--- src/rtl/blend_pkg.sv ---
// ============================================================================
// Module      : blend_pkg
// Description : Pixel layout helpers shared by the layer compositor.
//               A pixel word is {R,G,B,A} with the 1-bit alpha in bit 0.
// Revision    : 1.0 - initial release
// ============================================================================
`default_nettype none

package blend_pkg;

    localparam int unsigned DEF_COLOR_W = 4;
    localparam int unsigned A_OFS       = 0;
    localparam int unsigned B_OFS       = 1;

    function automatic int unsigned px_width(input int unsigned cw);
        return 3 * cw + 1;
    endfunction

    function automatic int unsigned g_ofs(input int unsigned cw);
        return cw + 1;
    endfunction

    function automatic int unsigned r_ofs(input int unsigned cw);
        return 2 * cw + 1;
    endfunction

    typedef struct packed {
        logic [DEF_COLOR_W-1:0] r;
        logic [DEF_COLOR_W-1:0] g;
        logic [DEF_COLOR_W-1:0] b;
    } rgb_t;

    typedef struct packed {
        logic [DEF_COLOR_W-1:0] r;
        logic [DEF_COLOR_W-1:0] g;
        logic [DEF_COLOR_W-1:0] b;
        logic                   a;
    } rgba_t;

    function automatic rgba_t pack_rgba(input rgb_t c, input logic a);
        return '{r: c.r, g: c.g, b: c.b, a: a};
    endfunction

    // Opaque enabled pixel wins, otherwise the colour underneath shows through.
    function automatic rgb_t select_rgb(input rgba_t p, input logic en, input rgb_t under);
        return (en && p.a) ? '{r: p.r, g: p.g, b: p.b} : under;
    endfunction

endpackage

`default_nettype wire

--- src/rtl/blend_stage.sv ---
// ============================================================================
// Module      : blend_stage
// Description : One registered priority-select stage of the compositor, with
//               SKEW delay registers aligning its layer pixel to the chain.
// Revision    : 1.0 - initial release
// ============================================================================
`default_nettype none

module blend_stage
    import blend_pkg::*;
#(
    parameter int COLOR_W = 4,
    parameter int SKEW    = 0
) (
    input  logic                   clk,
    input  logic                   rst,
    input  logic [3*COLOR_W:0]     px_in,
    input  logic                   en_in,
    input  logic [3*COLOR_W-1:0]   acc_in,
    output logic [3*COLOR_W-1:0]   acc_out
);

    localparam int PX_W = int'(px_width(COLOR_W));

    logic [PX_W-1:0] px_slot;
    logic            en_slot;

    if (SKEW == 0) begin : g_no_skew
        assign px_slot = px_in;
        assign en_slot = en_in;
    end else begin : g_skew
        logic [PX_W-1:0] px_sr [SKEW];
        logic            en_sr [SKEW];

        always_ff @(posedge clk or posedge rst) begin
            if (rst) begin
                for (int i = 0; i < SKEW; i++) begin
                    px_sr[i] <= '0;
                    en_sr[i] <= 1'b0;
                end
            end else begin
                px_sr[0] <= px_in;
                en_sr[0] <= en_in;
                for (int i = 1; i < SKEW; i++) begin
                    px_sr[i] <= px_sr[i-1];
                    en_sr[i] <= en_sr[i-1];
                end
            end
        end

        assign px_slot = px_sr[SKEW-1];
        assign en_slot = en_sr[SKEW-1];
    end

    always_ff @(posedge clk or posedge rst) begin
        if (rst) begin
            acc_out <= '0;
        end else begin
            acc_out <= (en_slot && px_slot[A_OFS]) ? px_slot[PX_W-1:B_OFS] : acc_in;
        end
    end

endmodule

`default_nettype wire

--- src/rtl/layer_blender.sv ---
// ============================================================================
// Module      : layer_blender
// Description : N-layer alpha-priority pixel compositor, NUM_LAYERS+2 cycle
//               latency. LAYER_BLENDER_COLLISION_EN adds player/scenery
//               per-frame collision detection.
// Revision    : 1.0 - initial release
// ============================================================================
`default_nettype none

module layer_blender
    import blend_pkg::*;
#(
    parameter int                   NUM_LAYERS   = 4,
    parameter int                   COLOR_W      = 4,
    parameter logic [3*COLOR_W-1:0] BG_COLOR     = '0,
    parameter logic                 SYNC_IDLE    = 1'b1,
    parameter int                   PLAYER_LAYER = 1
) (
    input  logic                                clk,
    input  logic                                rst,
    input  logic                                in_valid,
    input  logic                                in_hsync,
    input  logic                                in_vsync,
    input  logic                                in_frame_start,
    input  logic [NUM_LAYERS*(3*COLOR_W+1)-1:0] layer_px,
    input  logic [NUM_LAYERS-1:0]               layer_en,
    output logic [COLOR_W-1:0]                  out_r,
    output logic [COLOR_W-1:0]                  out_g,
    output logic [COLOR_W-1:0]                  out_b,
    output logic                                out_hsync,
    output logic                                out_vsync,
    output logic                                out_valid
`ifdef LAYER_BLENDER_COLLISION_EN
    ,
    output logic                                collision,
    output logic                                collision_stb
`endif
);

    localparam int PX_W  = int'(px_width(COLOR_W));
    localparam int RGB_W = 3 * COLOR_W;

    // Asserts immediately, deasserts two clocks after rst falls.
    logic [1:0] rst_pipe;
    logic       rst_core;

    always_ff @(posedge clk or posedge rst) begin
        if (rst) begin
            rst_pipe <= 2'b11;
        end else begin
            rst_pipe <= {rst_pipe[0], 1'b0};
        end
    end

    assign rst_core = rst_pipe[1];

    logic [NUM_LAYERS*PX_W-1:0] px_q;
    logic [NUM_LAYERS-1:0]      en_q;
    logic [NUM_LAYERS:0]        valid_d;
    logic [NUM_LAYERS:0]        hs_d;
    logic [NUM_LAYERS:0]        vs_d;

    always_ff @(posedge clk or posedge rst_core) begin
        if (rst_core) begin
            px_q    <= '0;
            en_q    <= '0;
            valid_d <= '0;
            hs_d    <= {(NUM_LAYERS+1){SYNC_IDLE}};
            vs_d    <= {(NUM_LAYERS+1){SYNC_IDLE}};
        end else begin
            px_q    <= layer_px;
            en_q    <= layer_en;
            valid_d <= {valid_d[NUM_LAYERS-1:0], in_valid};
            hs_d    <= {hs_d[NUM_LAYERS-1:0], in_hsync};
            vs_d    <= {vs_d[NUM_LAYERS-1:0], in_vsync};
        end
    end

    logic [RGB_W-1:0] acc_chain [NUM_LAYERS+1];

    assign acc_chain[0] = BG_COLOR;

    for (genvar k = 0; k < NUM_LAYERS; k++) begin : g_stage
        blend_stage #(
            .COLOR_W (COLOR_W),
            .SKEW    (k)
        ) u_stage (
            .clk     (clk),
            .rst     (rst_core),
            .px_in   (px_q[k*PX_W +: PX_W]),
            .en_in   (en_q[k]),
            .acc_in  (acc_chain[k]),
            .acc_out (acc_chain[k+1])
        );
    end

    always_ff @(posedge clk or posedge rst_core) begin
        if (rst_core) begin
            out_r     <= '0;
            out_g     <= '0;
            out_b     <= '0;
            out_valid <= 1'b0;
            out_hsync <= SYNC_IDLE;
            out_vsync <= SYNC_IDLE;
        end else begin
            out_valid <= valid_d[NUM_LAYERS];
            out_hsync <= hs_d[NUM_LAYERS];
            out_vsync <= vs_d[NUM_LAYERS];
            {out_r, out_g, out_b} <= valid_d[NUM_LAYERS] ? acc_chain[NUM_LAYERS] : '0;
        end
    end

`ifdef LAYER_BLENDER_COLLISION_EN
    logic                hit_in;
    logic                hit_acc;
    logic [NUM_LAYERS:0] hit_d;
    logic [NUM_LAYERS:0] fs_d;

    // Layer 0 is background and never counts as scenery.
    always_comb begin
        hit_in = 1'b0;
        for (int j = 1; j < NUM_LAYERS; j++) begin
            if (j != PLAYER_LAYER && layer_en[j] && layer_px[j*PX_W]) begin
                hit_in = 1'b1;
            end
        end
        hit_in = hit_in && in_valid && layer_en[PLAYER_LAYER] && layer_px[PLAYER_LAYER*PX_W];
    end

    // The frame_start pixel's own hit seeds the new frame, not the old one.
    always_ff @(posedge clk or posedge rst_core) begin
        if (rst_core) begin
            hit_d         <= '0;
            fs_d          <= '0;
            hit_acc       <= 1'b0;
            collision     <= 1'b0;
            collision_stb <= 1'b0;
        end else begin
            hit_d <= {hit_d[NUM_LAYERS-1:0], hit_in};
            fs_d  <= {fs_d[NUM_LAYERS-1:0], in_frame_start};
            if (fs_d[NUM_LAYERS]) begin
                collision     <= hit_acc;
                hit_acc       <= hit_d[NUM_LAYERS];
                collision_stb <= 1'b1;
            end else begin
                hit_acc       <= hit_acc | hit_d[NUM_LAYERS];
                collision_stb <= 1'b0;
            end
        end
    end
`else
    logic unused_frame_start;
    assign unused_frame_start = in_frame_start;
`endif

endmodule

`default_nettype wire

--- config.mk ---
export PLATFORM = ihp-sg13g2
export DESIGN_NAME = layer_blender
export DESIGN_NICKNAME = d
export VERILOG_FILES = /design/src/rtl/blend_pkg.sv /design/src/rtl/blend_stage.sv /design/src/rtl/layer_blender.sv
export SDC_FILE = /design/constraint.sdc
export NUM_CORES = 1
export LEC_CHECK = 0
export BUFFER_PORTS_ARGS = -buffer_cell sg13g2_buf_2
export CORE_MARGIN = 30
export CORE_UTILIZATION = 49
export DETAILED_ROUTE_END_ITERATION = 8
export PLACE_DENSITY = 0.76
export SYNTH_ARGS = -nofsm -noshare
export SYNTH_HDL_FRONTEND = slang
export SYNTH_SLANG_ARGS = --single-unit
--- constraint.sdc ---
create_clock -name clk -period 4.2 [get_ports clk]
set_clock_uncertainty 0.15 [all_clocks]
set_input_delay 0.42 -clock clk [delete_from_list [all_inputs] [get_ports clk]]
set_output_delay 0.42 -clock clk [all_outputs]
set_load 0.05 [all_outputs]
## After elaboration in Yosys (flattened, before gate mapping)

Cells that the tools add are included.

- Reductions and logical operators: 4
- Mux-type cells: 5

Operators with widths:

| operator | count |
|---|---|
| $mux 12 | 5 |
| $logic_and 1x1->1 | 4 |

- Output and inout port bits: 15
- Word-level logic and storage cells: 37
- Input bits: 62
- Bits in registers: 220

## Logic depth before layout (Yosys ltp)

Gate-level depths: netlist of run 1.

- Depth in word-level cells: 2
- Depth in mapped cells: 3
- Gate-level depth less buffers: 2

## By module

Synthesis of run 1 repeated with hierarchy kept, for this count alone.

- Cell total of the unflattened synthesis: 301
- Area total of the unflattened synthesis: 12002.3 sq um

Modules (own cells, without submodules):

| module | area an instance (sq um) | instances | cells an instance | seq. area each (sq um) |
|---|---|---|---|---|
| layer_blender | 4490.6 | 1 | 109 | 4311.0 |
| blend_stage (g_stage[3].u_stage) | 2906.7 | 1 | 69 | 2645.4 |
| blend_stage (g_stage[2].u_stage) | 2220.8 | 1 | 55 | 1959.6 |
| blend_stage (g_stage[1].u_stage) | 1535.0 | 1 | 41 | 1273.7 |
| blend_stage (g_stage[0].u_stage) | 849.1 | 1 | 27 | 587.9 |

## Worst setup path before layout of run 1

No wires, ideal clock.

- Path type: register -> output
- Start: reg out_hsync
- End: out out_hsync
- Data required time: 3.630 ns
- Slack: 3.321 ns
- Data arrival time: 0.309 ns
- Buffers on the path: 0
- Stages on the path, launching flop included: 2
- Cell sequence: dfrbpq_1 > inv_1

RTL lines:

| what | RTL line | text |
|---|---|---|
| from (decl) | layer_blender.sv:30 | `output logic out_hsync,` |
| from (signal assigned) | layer_blender.sv:107 | `out_hsync <= hs_d[NUM_LAYERS];` |

No word-level cell between the ends.

==> impl_metrics.csv, run 1 <==
group,metric,value,unit
timing,finalCriticalPeriod,1.62,ns
logic_synthesis,muxShareOfSynthArea,5.62,%
clock_tree,cts_setup_buffers,0,
global_routing,antenna_found_initial,0,
detailed_routing,drtIter0Drc,73,
detailed_routing,num_vias,2417,
clock_tree,clock_latency,0.28,ns
floorplan,start_util,49.2,%
placement,placed_area,12700,sq um
timing,slew_headroom,90.9,%
timing,setup_violations,0,
placement,routabilityCongestion,0.525,
setup_path,critical_path.startpoint_type,"register",
setup_path,worstPathMaxFanout,8,
global_routing,grt_pass1_vias,2680,
final_layout,finish.instance_area,14100,sq um
detailed_routing,route.metal3.wl,4.57,mm
global_routing,grt_max_degree,9,
global_routing,grt_pass1_wl,19.1,mm
setup_path,crit_arrival,1.57,ns
timing,timing.fmax,0.616,GHz
clock_tree,cts_tree,"built",
placement,hpwl,9.13,mm
logic_synthesis,syn_area,11800,sq um
timing,tns,0,ns
final_layout,final_cells,439,
global_routing,grt-ovfl-total,0,
detailed_routing,wire_per_inst,28.4,um
final_layout,fillers,1082,
placement,place_inst,405,
floorplan,rows,41,
setup_path,crit_path_end_kind,"async pin",
detailed_routing,vias_per_cell,5.51,
logic_synthesis,synth-seq-area-share,91.2,%
clock_tree,clockRootBuffer,"buf_8",
floorplan,io_pins,77,
clock_tree,clkTransAtPathRegs,0.03,ns
final_layout,diodes,0,
power_and_ir_drop,p_leak,743,nW
clock_tree,cts_buffers,33,
logic_synthesis,synth_xor_area_share,0,%
logic_synthesis,synth_comb_area_leader,"multiplexers",
hold_path,holdCritPathClass,"reg2reg",
detailed_routing,first_pass_iters,4,
final_layout,area_growth,19.3,%
timing,finalCritPeriodShare,38.6,%
final_layout,final_nets,502,
timing,drv_fanout,0,
power_and_ir_drop,peakVddDrop,4350,uV
global_routing,metal2_usage,10.2,%
logic_synthesis,synth-compound-area-share,0,%
logic_synthesis,synth_area_per_cell,40.1,sq um
logic_synthesis,yosysWarnings,1,
timing,tightest_slew,0.228,ns
floorplan,die_y,215,um
detailed_routing,drc,0,
detailed_routing,wirelength_metal2,7.91,mm
floorplan,dieArea,46400,sq um
global_routing,busiest_layer,"Metal2",
setup_path,worstPathRequired,4.15,ns
clock_tree,cts_hold_buffers,0,
placement,post-place-ws,2.53,ns
status,status,"completed",
logic_synthesis,syn-num-nets,357,
flow_run,maxCapViolations,0,
floorplan,coreArea,24000,sq um
global_routing,grt_use_metal3,4.87,%
detailed_routing,detail-route-antenna-nets,0,
placement,portBuffers,75,
logic_synthesis,syn_inst,295,
floorplan,die_w,215,um
clock_tree,cts_resized,0,
setup_path,worstSetupPathType,"reg2async",
timing,fin_ws,2.58,ns
final_layout,post_route_cells_drive_above_1_share,26.9,%
logic_synthesis,synthSimpleGateAreaFrac,2.19,%
clock_tree,cts_buffer_depth,3,
power_and_ir_drop,p_per_area,326,nW/um^2
floorplan,taps,0,
timing,hold_viol_final,0,
global_routing,use_metal4,0,%
timing,rsz0062_at_grt,"false",
logic_synthesis,ys_types,10,
global_routing,grt_use_total,3.61,%
detailed_routing,route.metal4.wl,3,um
clock_tree,cts.sinks,220,
detailed_routing,wirelength,12.5,mm
timing,drv_slew,0,
clock_tree,htree_levels,2,
logic_synthesis,synth_seq_cells,220,
==> kinds of logic after synthesis <==
group         count (synthesis)
mux                          36
buf+inv                      10
flops                       220
simple gates                 28
other cells                   1
==> Yosys cell counts <==
master	n	share of area (%)
and2_1	25	1.9
buf_1	1	0.061
buf_2	1	0.077
buf_8	3	0.60
dfrbpq_1	220	91
inv_1	5	0.23
mux2_1	30	4.6
mux2_2	6	1.0
nand2_2	3	0.28
tiehi	1	0.061
==> stage by stage <==
| stage | util, % | hold slack [ns] | total power, W |
|---|---|---|---|
| after detailed placement | 52.9 | 0.0342 | 0.00305 |
| final | 58.7 | 0.0369 | 0.00460 |
| after global placement | 52.9 | 0.0340 | 0.00304 |
| after floorplan | - | 0.0336 | 0.00304 |
| after CTS | 58.7 | 0.0311 | 0.00464 |
| after global routing | 58.7 | 0.0310 | 0.00472 |
==> state kept, by name, indices dropped and copies added (netlist names), 5 cells and up <==
signal,count
hs_d,5
vs_d,5
valid_d,5
px_q,52
g_stage.u_stage.g_skew.px_sr,52
g_stage.u_stage.acc_out,48
g_stage.u_stage.px_slot,26
==> per-layer routing <==
| metal | share of wire, % | vias to the layer above |
|---|---|---|
| Metal3 | 37 | 2 |
| Metal4 | 0.024 | 0 |
| Metal5 | 0 | - |
| Metal2 | 63 | 983 |
| Metal1 | - | 1432 |
==> final timing paths <==
kind,slack [ns],depth (start not counted),endpoint,from
worst max-delay path,2.58,5,g_stage[3].u_stage.g_skew.px_sr[20]$_DFF_PP0_,rst_pipe[1]$_DFF_PP1_
worst min register to register,0.04,0,g_stage[3].u_stage.g_skew.px_sr[27]$_DFF_PP0_,px_q[40]$_DFF_PP0_
worst min-delay path,0.04,0,g_stage[3].u_stage.g_skew.px_sr[27]$_DFF_PP0_,px_q[40]$_DFF_PP0_
min in group asynchronous,0.24,2,rst_pipe[0]$_DFF_PP1_,rst
max in group clk,3.02,2,out_vsync,out_vsync$_DFF_PP1_
worst max register to register,2.58,5,g_stage[3].u_stage.g_skew.px_sr[20]$_DFF_PP0_,rst_pipe[1]$_DFF_PP1_
==> worst max-delay path, stage by stage (launching register included) <==
cell      delay (ns)
dfrbpq_1        0.21
buf_1           0.17
buf_1           0.22
buf_1           0.22
buf_1           0.23
buf_1           0.24
==> cell type report <==
type	instances	area [sq um]	area share [%]
Sequential cell	220	10800	76.4
Inverter	5	27.2	0.193
Clock buffer	33	1390	9.84
Clock inverter	1	10.9	0.0772
Tie cell	1	7.26	0.0515
Multi-Input combinational cell	64	924	6.55
Timing Repair Buffer	115	971	6.88
==> where the power goes <==
part / internal, W / total [W] / switching [W]
clock network: 0.00105 / 0.00158 / 0.000522
logic: 0.0000478 / 0.000104 / 0.0000559
registers: 0.00291 / 0.00292 / 0.0000167
==> cells in the final DEF, fill, tap and decap left out <==
cell / count
inv_4: 1
nand2_2: 3
mux2_1: 30
tiehi: 1
mux2_2: 6
buf_2: 75
inv_1: 5
and2_1: 25
buf_8: 5
buf_1: 40
buf_16: 28
dfrbpq_1: 220
Power figures use the tool's default switching activity.
==> run 2: changes to the inputs <==
- CORE_UTILIZATION: 49 -> 55
- PLACE_DENSITY: 0.76 -> 0.81
- clock period: 4.2 -> 1.5 ns (I/O delays scaled with it)
==> run 2 against run 1 <==
  * First-iteration DRC count rose by 42%
  * Clock power grew to 2.8 times the previous value
  * Non-clock buffer count rose by 63
  * Hold slack improved by 0.0032 ns
  * Sequential power rose to 2.8 times the previous value
  * Highest routed layer unchanged
  * Design area grew 7.4%
  * Cell count up 14%
  * Critical path depth is 2 lower
  * Register-to-register slack got worse by 2.2 ns
  * Sequential share of layout area decreased by 5.2 points
  * Via count increased by 13%
==> impl_metrics.csv, run 2 (same netlist as run 1, synthesis figures left out) <==
group,metric,value,unit
clock_tree,cts.sinks,220,
floorplan,start_util,56.4,%
floorplan,rows,38,
detailed_routing,num_vias,2741,
detailed_routing,vias_per_cell,5.46,
clock_tree,htree_levels,2,
power_and_ir_drop,p_leak,523,nW
clock_tree,cts_tree,"built",
floorplan,coreArea,21000,sq um
setup_path,critical_path.startpoint_type,"register",
status,status,"completed",
timing,timing.fmax,0.929,GHz
flow_run,maxCapViolations,0,
floorplan,taps,0,
clock_tree,cts_buffers,33,
floorplan,die_y,207,um
final_layout,layout_commonest_cell,"dfrbpq_1",
clock_tree,clock_latency,0.29,ns
timing,setup_violations,0,
placement,post-place-ws,0.435,ns
setup_path,r2r_end,"g_stage[1].u_stage.acc_out[6]$_DFF_PP0_",
power_and_ir_drop,p_per_area,860,nW/um^2
timing,tightest_slew,0.229,ns
detailed_routing,first_pass_iters,3,
detailed_routing,detail-route-antenna-nets,0,
hold_path,holdPathStages,0,
setup_path,cp-startpoint,"rst_pipe[1]$_DFF_PP1_",
setup_path,worstPathMaxFanout,8,
hold_path,hold_start,"px_q[19]$_DFF_PP0_",
final_layout,final_nets,565,
timing,rsz0062_at_grt,"false",
placement,hpwl,9.52,mm
detailed_routing,drc,0,
final_layout,post_route_cells_drive_above_1_share,25.3,%
timing,finalCriticalPeriod,1.08,ns
setup_path,worstSetupPathType,"reg2async",
global_routing,grt-ovfl-total,0,
placement,portBuffers,75,
setup_path,crit_path_end_kind,"async pin",
setup_path,r2r_start,"rst_pipe[1]$_DFF_PP1_",
clock_tree,clkTransAtPathRegs,0.03,ns
final_layout,finish.instance_area,15100,sq um
detailed_routing,drtIter0Drc,104,
floorplan,dieArea,42700,sq um
final_layout,reg_top3,"g_stage.u_stage.g_skew.px_sr x52, px_q x52, g_stage.u_stage.acc_out x48",
global_routing,antenna_found_initial,0,
timing,finalCritPeriodShare,71.7,%
global_routing,grt_pass1_wl,22.6,mm
timing,hold_slack,0.0401,ns
timing,slew_headroom,90.9,%
global_routing,grt_max_degree,9,
detailed_routing,wire_per_inst,28.7,um
timing,hold_viol_final,0,
hold_path,whs_endpoint,"g_stage[1].u_stage.g_skew.px_sr[6]$_DFF_PP0_",
setup_path,worst-r2r-setup-slack,0.42,ns
global_routing,grt_use_total,4.61,%
setup_path,worstPathRequired,1.45,ns
setup_path,r2r_cells,3,
clock_tree,cts_buffer_depth,3,
timing,drv_fanout,0,
placement,placed_area,12800,sq um
detailed_routing,wirelength,14.4,mm
final_layout,diodes,0,
setup_path,crit_arrival,1.02,ns
clock_tree,clockRootBuffer,"buf_8",
timing,fin_ws,0.424,ns
final_layout,fillers,717,
power_and_ir_drop,peakVddDrop,10200,uV
clock_tree,cts_resized,0,
floorplan,io_pins,77,
final_layout,area_growth,28.1,%
placement,routabilityCongestion,0.519,
timing,drv_slew,0,
global_routing,grt_pass1_vias,3099,
hold_path,holdCritPathClass,"reg2reg",
floorplan,die_w,207,um
final_layout,final_cell_mix,"219 x dfrbpq_1, 81 x buf_2, 60 x dlygate4sd3_1",
==> run 2: cell count changes in the layout (fill, tap and decap cells not counted) <==
cell,change
buf_1,-5
buf_2,+6
buf_4,+1
buf_8,+1
dfrbpq_1,-1
dfrbpq_2,+1
dlygate4sd3_1,+60
==> run 2: how the worst max path moves through the flow <==
| stage | to |
|---|---|
| after detailed placement | g_stage[3].u_stage.g_skew.px_sr[31]$_DFF_PP0_ |
| final | g_stage[1].u_stage.acc_out[6]$_DFF_PP0_ |
| after floorplan | en_q[0]$_DFF_PP0_ |
| after global routing | g_stage[2].u_stage.g_skew.px_sr[16]$_DFF_PP0_ |
| after global placement | px_q[7]$_DFF_PP0_ |
| after CTS | g_stage[1].u_stage.acc_out[5]$_DFF_PP0_ |
==> run 2: stage by stage <==
| step | setup TNS, ns | power [W] | instances | util (%) |
|---|---|---|---|---|
| floorplan | -194.25 | 0.00845 | 295 | - |
| CTS | 0 | 0.0131 | 502 | 72.2 |
| finish | 0 | 0.0130 | 502 | 72.2 |
| global route | 0 | 0.0133 | 502 | 72.2 |
| detailed placement | 0 | 0.00855 | 408 | 60.9 |
| global placement | 0 | 0.00853 | 408 | 60.9 |
==> run 2: critical path, stage by stage, from the launching register on <==
cell and delay (ns):
dfrbpq_2 0.25, buf_2 0.13, buf_2 0.13, buf_1 0.23
==> run 2: area by class of cell <==
cell class	count	area [sq um]	share of cell area, %
inverters	5	27.2	0.180
flip-flops and latches	220	10800	71.2
clock buffers	33	1390	9.17
repair buffers	178	2010	13.3
tie cells	1	7.26	0.0479
multi-input cells	64	924	6.10
clock inverters	1	10.9	0.0719
==> run 2: repair_timing <==
action,CTS,global route
setup buffers,0,0
hold endpoints to repair,61,0
hold buffers,60,0
==> run 2: layer usage <==
metal | track usage, % | wire length, um
Metal2 | 13.3 | 9290
Metal3 | 5.98 | 5080
Metal4 | 0 | 7
Metal5 | 0 | 0
==> run 2: where the power goes <==
part | internal, W | total, W | switching, W
clock | 0.00295 | 0.00444 | 0.00149
sequential | 0.00814 | 0.00819 | 0.0000525
combinational | 0.000223 | 0.000403 | 0.000180
==> run 3: changes to the inputs <==
- clock period: 1.5 -> 1 ns (I/O delays scaled with it)
==> run 3 against run 2 <==
  * Routed wire length grew 1.2%
  * Core utilization rose by 0.88 points
  * First-iteration DRC count increased by 11%
  * Setup slack worse by 0.38 ns
  * Register-to-register slack lost 0.38 ns
  * Maximum frequency increased by 12%
  * Global-route usage barely moved
==> impl_metrics.csv, run 3 (same netlist as run 1, synthesis figures left out) <==
group,metric,value,unit
status,status,"completed",
timing,hold_viol_final,0,
setup_path,crit_top_cell,"buf_8",
placement,place_inst,417,
detailed_routing,first_pass_iters,4,
flow_run,maxCapViolations,0,
setup_path,cp_slowest_stage_delay,0.21,ns
final_layout,final_nets,574,
setup_path,critical_path.startpoint_type,"register",
floorplan,die_w,207,um
clock_tree,clkTransAtPathRegs,0.02,ns
floorplan,rows,38,
detailed_routing,vias_per_cell,5.27,
timing,tns,0,ns
timing,drv_fanout,0,
floorplan,coreArea,21000,sq um
hold_path,holdCritPathClass,"reg2reg",
timing,drv_slew,0,
floorplan,start_util,56.4,%
clock_tree,clock_latency,0.28,ns
final_layout,final_core_utilization,73.1,%
placement,hpwl,8.93,mm
timing,hold_slack,0.0408,ns
floorplan,taps,0,
clock_tree,htree_levels,2,
detailed_routing,wirelength,14.6,mm
timing,finalCritPeriodShare,96.0,%
detailed_routing,wire_per_inst,28.5,um
power_and_ir_drop,totalPowerFinal,0.0196,W
global_routing,grt_use_total,4.58,%
clock_tree,cts_buffer_depth,3,
detailed_routing,drtIter0Drc,115,
global_routing,grt_pass1_wl,22.4,mm
global_routing,antenna_found_initial,0,
setup_path,cpLargestDelayFamily,"buffers and inverters",
timing,rsz0062_at_grt,"false",
clock_tree,cts_setup_buffers,0,
setup_path,path_buf_inv,4,
clock_tree,cts.sinks,220,
floorplan,die_y,207,um
setup_path,path_cells,"buf_8 -> buf_8 -> buf_2 -> buf_1",
global_routing,grt-ovfl-total,0,
timing,finalCriticalPeriod,0.960,ns
timing,tightest_slew,0.209,ns
global_routing,grt_max_degree,9,
clock_tree,cts_tree,"built",
setup_path,crit_path_end_kind,"async pin",
global_routing,grt_pass1_vias,3036,
detailed_routing,num_vias,2695,
setup_path,worstPathRequired,0.98,ns
placement,routabilityCongestion,0.519,
setup_path,crit_slowest_cell,"dfrbpq_2",
final_layout,final_cells,511,
final_layout,diodes,0,
floorplan,io_pins,77,
final_layout,area_growth,29.7,%
timing,timing.fmax,1.04,GHz
setup_path,crit_arrival,0.94,ns
clock_tree,cts_buffers,33,
detailed_routing,drc,0,
power_and_ir_drop,peakVddDrop,13000,uV
setup_path,worstSetupPathType,"reg2async",
final_layout,reg_top3,"g_stage.u_stage.g_skew.px_sr x52, px_q x52, g_stage.u_stage.acc_out x48",
final_layout,post_route_cells_drive_above_1_share,28.8,%
final_layout,final_cell_mix,"219 x dfrbpq_1, 94 x buf_2, 60 x dlygate4sd3_1",
power_and_ir_drop,p_leak,520,nW
final_layout,layout_commonest_cell,"dfrbpq_1",
power_and_ir_drop,p_per_area,1280,nW/um^2
timing,setup_violations,0,
detailed_routing,detail-route-antenna-nets,0,
clock_tree,clockRootBuffer,"buf_8",
setup_path,worstPathMaxFanout,8,
timing,slew_headroom,91.7,%
placement,portBuffers,75,
floorplan,dieArea,42700,sq um
run 3: cell count changes in the layout (fill, tap and decap cells not counted), sizes merged:
cell | previous run | this run
buf | 151 | 160
run 3: final cells by class:
type	count	area, sq um
clock buffers	33	1390
clock inverters	1	10.9
fillers	686	5630
inverters	5	27.2
multi-input cells	64	924
flip-flops and latches	220	10800
tie cells	1	7.26
repair buffers	187	2190
run 3: where the power goes:
group          internal, W  switching, W
combinational     0.000364      0.000276
clock              0.00442       0.00225
sequential          0.0122     0.0000755
total               0.0170       0.00260
run 3: routing by layer:
layer   vias to the layer above  wire length (um)  track usage [%]
Metal1                     1578                 -                -
Metal4                        0                 0                0
Metal5                        -                 0                0
Metal2                     1115              9490             13.4
Metal3                        2              5060             5.81
run 3: path summary, 6_finish.rpt:
check                      depth (start not counted)  slack (ns)                                  from                                       to
max                                                4        0.04                 rst_pipe[1]$_DFF_PP1_  g_stage[3].u_stage.px_slot[5]$_DFF_PP0_
min                                                0        0.04                     hs_d[3]$_DFF_PP1_                        hs_d[4]$_DFF_PP1_
max reg2reg                                        4        0.04                 rst_pipe[1]$_DFF_PP1_  g_stage[3].u_stage.px_slot[5]$_DFF_PP0_
min reg2reg                                        0        0.04                     hs_d[3]$_DFF_PP1_                        hs_d[4]$_DFF_PP1_
max in group clk                                   3        0.05  g_stage[2].u_stage.en_slot$_DFF_PP0_  g_stage[2].u_stage.acc_out[2]$_DFF_PP0_
min in group asynchronous                          3        0.27                                   rst                    rst_pipe[1]$_DFF_PP1_
run 3: timing repair:
action | 4_1_cts | 5_1_grt
resized for setup | 3 | 0
hold buffers | 60 | 0
endpoints found under the setup margin | 24 | 0
endpoints found under the hold margin | 61 | 0
run 3: through the flow:
stage | setup slack [ns] | cell area (sq um)
after floorplan | -1.39 | 11800
final | 0.0402 | 15300
after global routing | 0.00781 | 15300
after detailed placement | -0.0312 | 12900
after global placement | 0.106 | 12900
after CTS | 0.0395 | 15300
